--- src/rtl/irq_source_ctrl.sv ---
// Peripheral interrupt source controller: latches request edges, masks, prioritises
// and hands a 3-bit vector code to the CPU with an in-service/EOI handshake.
module irq_source_ctrl #(
    parameter logic [6:0]  MASK_RST    = 7'h7F,
    parameter int unsigned ACK_TIMEOUT = 255
) (
    input  logic       clk,
    input  logic       rst,
    input  logic [6:0] req,
    input  logic       mask_we,
    input  logic [6:0] mask_wdata,
    input  logic       inter,
    input  logic       eirq,
    output logic       irq1,
    output logic       irq2,
    output logic       irq3,
    output logic [6:0] mask,
    output logic [6:0] pending,
    output logic [2:0] active_code,
    output logic       busy
);

    localparam int unsigned N_SRC  = 7;
    localparam int unsigned CODE_W = 3;
    localparam int unsigned CNT_W  = 16;
    localparam logic [CNT_W-1:0] CNT_LAST = CNT_W'(ACK_TIMEOUT - 1);

    typedef enum logic [1:0] {
        IDLE    = 2'd0,
        PRESENT = 2'd1,
        SERVICE = 2'd2,
        GAP     = 2'd3
    } state_t;

    state_t            state, state_n;
    logic [N_SRC-1:0]  req_d;
    logic [CODE_W-1:0] irq_q, irq_n;
    logic [CODE_W-1:0] act_n;
    logic [CNT_W-1:0]  cnt, cnt_n;
    logic [N_SRC-1:0]  pending_n, mask_n, clr, rise, elig;
    logic [CODE_W-1:0] win_code, act_onehot_sel;
    logic              busy_n;

    assign rise = req & ~req_d;
    assign elig = pending & mask;
    assign act_onehot_sel = active_code;

    // Highest eligible index wins; later loop iterations override earlier ones.
    always_comb begin
        win_code = '0;
        for (int i = 0; i < int'(N_SRC); i++) begin
            if (elig[i]) win_code = CODE_W'(i + 1);
        end
    end

    always_comb begin
        state_n = state;
        irq_n   = '0;
        act_n   = active_code;
        cnt_n   = cnt;
        clr     = '0;
        unique case (state)
            IDLE: begin
                if (|elig) begin
                    act_n   = win_code;
                    irq_n   = win_code;
                    cnt_n   = '0;
                    state_n = PRESENT;
                end
            end
            PRESENT: begin
                if (inter) begin
                    for (int i = 0; i < int'(N_SRC); i++) begin
                        if (act_onehot_sel == CODE_W'(i + 1)) clr[i] = 1'b1;
                    end
                    state_n = SERVICE;
                end else if (cnt == CNT_LAST) begin
                    act_n   = '0;
                    state_n = IDLE;
                end else begin
                    cnt_n = cnt + CNT_W'(1);
                    irq_n = active_code;
                end
            end
            SERVICE: begin
                if (eirq) begin
                    act_n   = '0;
                    state_n = GAP;
                end
            end
            GAP: begin
                if (!inter) state_n = IDLE;
            end
            default: state_n = IDLE;
        endcase
        // A new rise on the bit being cleared is kept as a fresh event.
        pending_n = (pending & ~clr) | rise;
        mask_n    = mask_we ? mask_wdata : mask;
        busy_n    = (state_n != IDLE);
    end

    always_ff @(posedge clk) begin
        if (rst) begin
            state       <= IDLE;
            req_d       <= '0;
            irq_q       <= '0;
            active_code <= '0;
            cnt         <= '0;
            pending     <= '0;
            mask        <= MASK_RST;
            busy        <= 1'b0;
        end else begin
            state       <= state_n;
            req_d       <= req;
            irq_q       <= irq_n;
            active_code <= act_n;
            cnt         <= cnt_n;
            pending     <= pending_n;
            mask        <= mask_n;
            busy        <= busy_n;
        end
    end

    assign irq1 = irq_q[0];
    assign irq2 = irq_q[1];
    assign irq3 = irq_q[2];

endmodule

--- config.mk ---
export PLATFORM = ihp-sg13g2
export DESIGN_NAME = irq_source_ctrl
export DESIGN_NICKNAME = d
export VERILOG_FILES = /design/src/rtl/irq_source_ctrl.sv
export SDC_FILE = /design/constraint.sdc
export NUM_CORES = 1
export LEC_CHECK = 0
export ABC_AREA = 1
export ABC_CLOCK_PERIOD_IN_PS = 1400
export BUFFER_PORTS_ARGS = -buffer_cell sg13g2_buf_2
export CORE_MARGIN = 30
export CORE_UTILIZATION = 35
export DETAILED_ROUTE_END_ITERATION = 8
export HOLD_SLACK_MARGIN = 0.12
export MAX_ROUTING_LAYER = Metal4
export PLACE_DENSITY = 0.51
export SYNTH_ARGS = -nofsm -noshare
export SYNTH_HDL_FRONTEND = slang
export SYNTH_SLANG_ARGS = --single-unit
--- constraint.sdc ---
create_clock -name clk -period 1.4 [get_ports clk]
set_clock_uncertainty 0.2 [all_clocks]
set_input_delay 0.07 -clock clk [delete_from_list [all_inputs] [get_ports clk]]
set_output_delay 0.07 -clock clk [all_outputs]
set_load 0.01 [all_outputs]
==> flow_summary.ini, run 1 <==
[sta]
min_period_over_period_pct = 95.2
hold_viol = 0
period_needed_ns = 1.33
worstMarginPinSlew_ns = 0.231
fmax_mhz = 751
setup_ws_ns = 0.0676
timing.slew.headroom_pct = 90.8
slew_violations = 0
drv_fanout = 0
setup_viol = 0

[placement]
hpwl_mm = 6.51
place_ws_ns = 0.0517
placed_cell_area_sq_mm = 0.00487
place_congestion = 0.609
io_buffer_count = 39

[route]
wl_per_cell_um = 20.5
viasPerCell = 4.84
num_vias = 1979
drt-initial-drc-count = 87
ant_nets = 0
firstDrtPassIters = 4
drc_errors = 0
routed_wl_mm = 8.37

[layout]
drive_gt1_share_pct = 24.7
final_core_util_pct = 48.6
nFillCells = 713
multiInputGateArea_sq_mm = 0.00162
area_growth_pct = 34.5
final_common_cell = tiehi
final_cell_area_sq_mm = 0.00555
antennaDiodeCount = 0
nNetsFinal = 428
layout_common_cells = tiehi (46), inv_1 (41), buf_2 (41), dfrbpq_1 (38), nor2_1 (36)
seq_area_sq_mm = 0.00227

[pwr]
p_clk_share_pct = 18.6
irDropWorstVdd_mv = 5.09
power_frac_comb_pct = 14.2
p_leak_nw = 390
power.density_mw_per_mm2 = 512
seq_power_share_pct = 67.2
p_int_mw = 2.29
p_switching_uw = 557
switching_share_pct = 19.6

[global_route]
antenna_found_initial = 0
grt_max_degree = 9
use_metal2_pct = 10.9
gr-total-overflow = 0
top_usage_layer = Metal2
grt_usage_pct = 5.82
grt_pass1_wl_mm = 13.3
grt_pass1_vias = 2161
use_metal4_pct = 0
grtUsagemetal3_pct = 6.41

[clock_tree]
clockBufferDepth = 2
clock_latency_ns = 0.23
cts-root-buf = buf_4
htree_levels = 3
clk_pin_slew_ns = 0.05
numCtsBuffers = 9
cts_sinks = 46
cts_tree = built

[yosys]
syn_avg_cell_area_sq_um = 15.1
synth_top_area_share_pct = 54.6
synth_comb_area_leader = simple AND/OR/NAND/NOR gates
synth_cells = 274
synth-simple-area-share_pct = 28.4
synth_area_leaders = dfrbpq_1 (55%), nor2_1 (6.5%), nand2_1 (6.2%)
synthXorXnorAreaFrac_pct = 0
yosys.area.top_type = dfrbpq_1
ys_types = 23
ys_seq_area_share_pct = 54.6
synth_warnings = 1
muxShareOfSynthArea_pct = 0
synth-compound-area-share_pct = 9.75
ys_ff_latch = 46
ys.flop_type = dfrbpq_1
netlist_area_sq_mm = 0.00413

[setup_path]
cp-start-kind = input port
end_kind = flop
rr_endpoint = cnt[14]
r2r_start = cnt[1]
reg2reg_slack_ns = 0.08
crit_required_ns = 1.32
crit_type = input port to flop
reg2reg_depth = 10
crit_fanout = 6
arrival_ns = 1.25

[die]
core_area_sq_mm = 0.0114
taps = 0
rows = 28
initial_utilization_pct = 36.1
die_area_sq_mm = 0.0284
die_h_um = 169
top_level_ports = 40
die_w_um = 169

[job]
cap_violations = 0

[hold_path]
hold_path_class = flop to flop
hold_end = cnt[0]
min_from = cnt[0]
whs_path_depth = 1

[outcome]
status = finished, final reports clean
[synthesized netlist by cell type (5+ instances only)]
cell type,instances
dfrbpq_1,46
nand2_1,35
a22oi_1,9
nor2_2,9
nor3_1,13
nor2b_1,11
nand3_1,8
a21oi_1,20
o21ai_1,12
nand2_2,13
inv_1,39
nor2_1,37
nand4_1,5
[cell type report]
| class | instances | area share (%) |
|---|---|---|
| inverter | 45 | 4.74 |
| clock buffer | 9 | 2.35 |
| multi-input combinational | 178 | 29.1 |
| tie | 46 | 6.01 |
| timing repair buffer | 83 | 16.7 |
| clock inverter | 2 | 0.196 |
| sequential | 46 | 40.8 |
[per-stage QoR]
step	cells	total power [mW]	hold WS [ns]	setup TNS, ns
after floorplan	319	2.11	-0.0399	0
after global placement	366	2.26	0.0337	0
after detailed placement	366	2.26	0.0341	0
after CTS	404	2.85	0.124	0
after global routing	409	2.98	0.127	-0.0147
final	409	2.84	0.110	0
[power groups by stage]
stage | Combinational [mW] | Clock, mW | Sequential (mW)
floorplan | 0.190 | 0 | 1.92
global route | 0.460 | 0.606 | 1.92
CTS | 0.383 | 0.562 | 1.90
global placement | 0.335 | 0 | 1.92
finish | 0.405 | 0.528 | 1.91
detailed placement | 0.336 | 0 | 1.93
[state kept, by name, indices dropped and copies added, names as in the netlist]
signal / cells
active_code: 3
pending: 7
state: 2
cnt: 16
busy: 1
irq_q: 3
mask: 7
req_d: 7
[repair_timing]
item / CTS / global route
setup buffers: 0 / 6
hold endpoints to repair: 46 / 0
endpoints found under the setup margin: 0 / 19
gates resized for setup: 0 / 19
hold buffers: 27 / 0
[routing by layer]
metal / share of wire [%] / routed length, um
Metal5: 0 / 0
Metal4: 0.56 / 47
Metal3: 41 / 3430
Metal2: 58 / 4890
[worst max-delay path by stage]
| stage | startpoint | to | slack (ns) | depth (start not counted) |
|---|---|---|---|---|
| global route | cnt[0] | cnt[14] | -0.01 | 10 |
| finish | rst | mask[0] | 0.07 | 6 |
| detailed placement | pending[5] | cnt[1] | 0.05 | 9 |
| CTS | pending[5] | cnt[1] | 0.03 | 9 |
| floorplan | cnt[0] | cnt[14] | 0.22 | 10 |
| global placement | pending[1] | cnt[9] | 0.02 | 10 |
[kinds of logic (layout without fill, tap and decap cells)]
| family | after synthesis | after routing |
|---|---|---|
| other cells | 1 | 46 |
| compound gates | 42 | 42 |
| flops | 46 | 46 |
| buf+inv | 49 | 139 |
| simple gates | 136 | 136 |
[critical path, stage by stage]
cell,delay [ns]
buf_2,0.07
dlygate4sd3_1,0.46
buf_1,0.13
a21oi_1,0.08
o21ai_1,0.07
dlygate4sd3_1,0.39
Note: power is estimated with default switching activity, not from simulation.
==> run 2, diff against run 1 <==
- ABC_AREA: 1 -> default
- PLACE_DENSITY: 0.51 -> 0.52
==> flow_summary.ini, run 2 <==
[pwr]
power.density_mw_per_mm2 = 503
p_int_mw = 2.29
p_switching_uw = 526
switching_share_pct = 18.7
p_leak_nw = 384
power_frac_comb_pct = 13.9
seq_power_share_pct = 67.3
p_clk_share_pct = 18.9
irDropWorstVdd_mv = 3.89

[die]
rows = 28
die_h_um = 168
die_area_sq_mm = 0.0281
taps = 0
die_w_um = 168
core_area_sq_mm = 0.0113
initial_utilization_pct = 35.7
top_level_ports = 40

[route]
drc_errors = 0
firstDrtPassIters = 5
ant_nets = 0
viasPerCell = 5.16
wl_per_cell_um = 21.4
drt-initial-drc-count = 77
routed_wl_mm = 8.31
num_vias = 2007

[clock_tree]
clockBufferDepth = 2
cts_sinks = 46
clk_pin_slew_ns = 0.05
htree_levels = 3
cts-root-buf = buf_4
cts_tree = built
numCtsBuffers = 9
clock_latency_ns = 0.23

[layout]
top_register = cnt
largest_reg_flops = 16
final_common_cell = tiehi
drive_gt1_share_pct = 16.5
nFillCells = 690
nNetsFinal = 408
layout_common_cells = tiehi (46), dfrbpq_1 (41), buf_2 (41), buf_1 (37), dlygate4sd3_1 (28)
antennaDiodeCount = 0
seq_area_sq_mm = 0.00226
area_growth_pct = 38.4
final_cell_area_sq_mm = 0.00560
multiInputGateArea_sq_mm = 0.00167

[global_route]
top_usage_layer = Metal2
grt_usage_pct = 5.73
use_metal4_pct = 0
use_metal2_pct = 9.90
grt_pass1_wl_mm = 13.3
antenna_found_initial = 0
grt_max_degree = 9
grt_pass1_vias = 2204
grtUsagemetal3_pct = 6.94
gr-total-overflow = 0

[setup_path]
reg2reg_depth = 5
startpoint = cnt[15]
r2r_start = cnt[15]
crit_required_ns = 1.31
cp-start-kind = flop
end_kind = flop
arrival_ns = 1.26
crit_type = flop to flop
crit_fanout = 4
rr_endpoint = active_code[2]
reg2reg_slack_ns = 0.05
endpoint = active_code[2]

[job]
cap_violations = 0

[yosys]
ys_types = 32
yosysMostFrequentCell = dfrbpq_1
synth_area_leaders = dfrbpq_1 (56%), nand2b_1 (4.5%), xor2_1 (3.9%)
ys.flop_type = dfrbpq_1
synth_cells = 233
synth_top_area_share_pct = 55.6
netlist_area_sq_mm = 0.00405
ys_ff_latch = 46
yosys.area.top_type = dfrbpq_1
synth_warnings = 1
ys_seq_area_share_pct = 55.6
syn_avg_cell_area_sq_um = 17.4
synth.top_cells.by_count = dfrbpq_1 (46), nand2b_1 (20), nand2_1 (19), nor2_1 (19), a21oi_1 (17)

[placement]
placed_cell_area_sq_mm = 0.00493
place_congestion = 0.602
hpwl_mm = 6.29
io_buffer_count = 39

[sta]
setup_viol = 0
worstMarginPinSlew_ns = 0.255
fin_hold_ws_ns = 0.118
min_period_over_period_pct = 96.1
hold_viol = 0
rsz0062_at_grt = true
drv_fanout = 0
fmax_mhz = 743
slew_violations = 0
timing.slew.headroom_pct = 89.8
period_needed_ns = 1.35

[outcome]
status = finished, final reports clean

[hold_path]
hold_path_class = flop to flop
run 2: cell types whose count changed in the layout (fill, tap and decap cells not counted), sizes merged, moves of 11 or more:
cell    delta
inv       -38
nand2     -29
nor2      -27
buf       +25
nand2b    +19
nor3      -12
xor2      +11
run 2: power by group through the flow:
stage                     Sequential (mW)  Combinational, mW  Clock, mW
after floorplan                      1.92              0.180          0
after global placement               1.91              0.339          0
after detailed placement             1.91              0.339          0
after CTS                            1.89              0.387      0.550
after global routing                 1.90              0.435      0.603
final                                1.89              0.391      0.531
run 2: final cells by class:
| type | count | share of cell area, % |
|---|---|---|
| clock buffers | 9 | 2.33 |
| repair buffers | 109 | 20.7 |
| multi-input cells | 170 | 29.8 |
| inverters | 7 | 0.680 |
| tie cells | 46 | 5.96 |
| clock inverters | 2 | 0.194 |
| flip-flops and latches | 46 | 40.4 |
run 2: metal layers:
| metal | wire [um] | part of all wire [%] |
|---|---|---|
| Metal5 | 0 | 0 |
| Metal4 | 120 | 1.4 |
| Metal3 | 3760 | 45 |
| Metal2 | 4430 | 53 |
run 2: worst max-delay path, stage by stage (launching register included):
cell      delay (ns)
dfrbpq_1        0.19
or4_1           0.20
nor4_1          0.21
a21oi_1         0.21
o21ai_1         0.15
a21oi_2         0.07
run 2: per-stage QoR:
stage                     power (mW)  utilization (%)  cells  TNS [ns]  worst slack, ns
final                           2.82             49.5    389         0           0.0541
after detailed placement        2.25             43.5    344         0           0.0240
after CTS                       2.83             48.8    383         0          0.00186
after global routing            2.94             49.5    389   -0.0206          -0.0127
after floorplan                 2.10                -    278         0           0.0687
after global placement          2.25             43.5    344         0           0.0426
run 2: worst min path at each step:
stage | start | end | slack (ns) | depth (start not counted)
final | req_d[0] | pending[0] | 0.12 | 2
after global routing | req_d[1] | pending[1] | 0.15 | 2
after CTS | req_d[6] | pending[6] | 0.12 | 2
after detailed placement | req[5] | req_d[5] | 0.04 | 2
after global placement | req[2] | req_d[2] | 0.03 | 2
after floorplan | req[0] | req_d[0] | -0.04 | 1
run 2: kinds of logic (layout without fill, tap and decap cells):
family / count (synthesis) / count (layout) / synth area share, %
flops: 46 / 46 / 55.6
xor+xnor: 13 / 13 / 4.66
mux: 1 / 1 / 0.448
simple gates: 116 / 116 / 26.2
compound gates: 40 / 40 / 9.76
other cells: 1 / 46 / 0.179
buf+inv: 16 / 127 / 3.14
run 2: repair_timing:
action | CTS | global route
setup buffers | 0 | 6
resized for setup | 0 | 9
hold buffers | 28 | 0
endpoints found under the hold margin | 43 | 0
setup endpoints to repair | 0 | 19
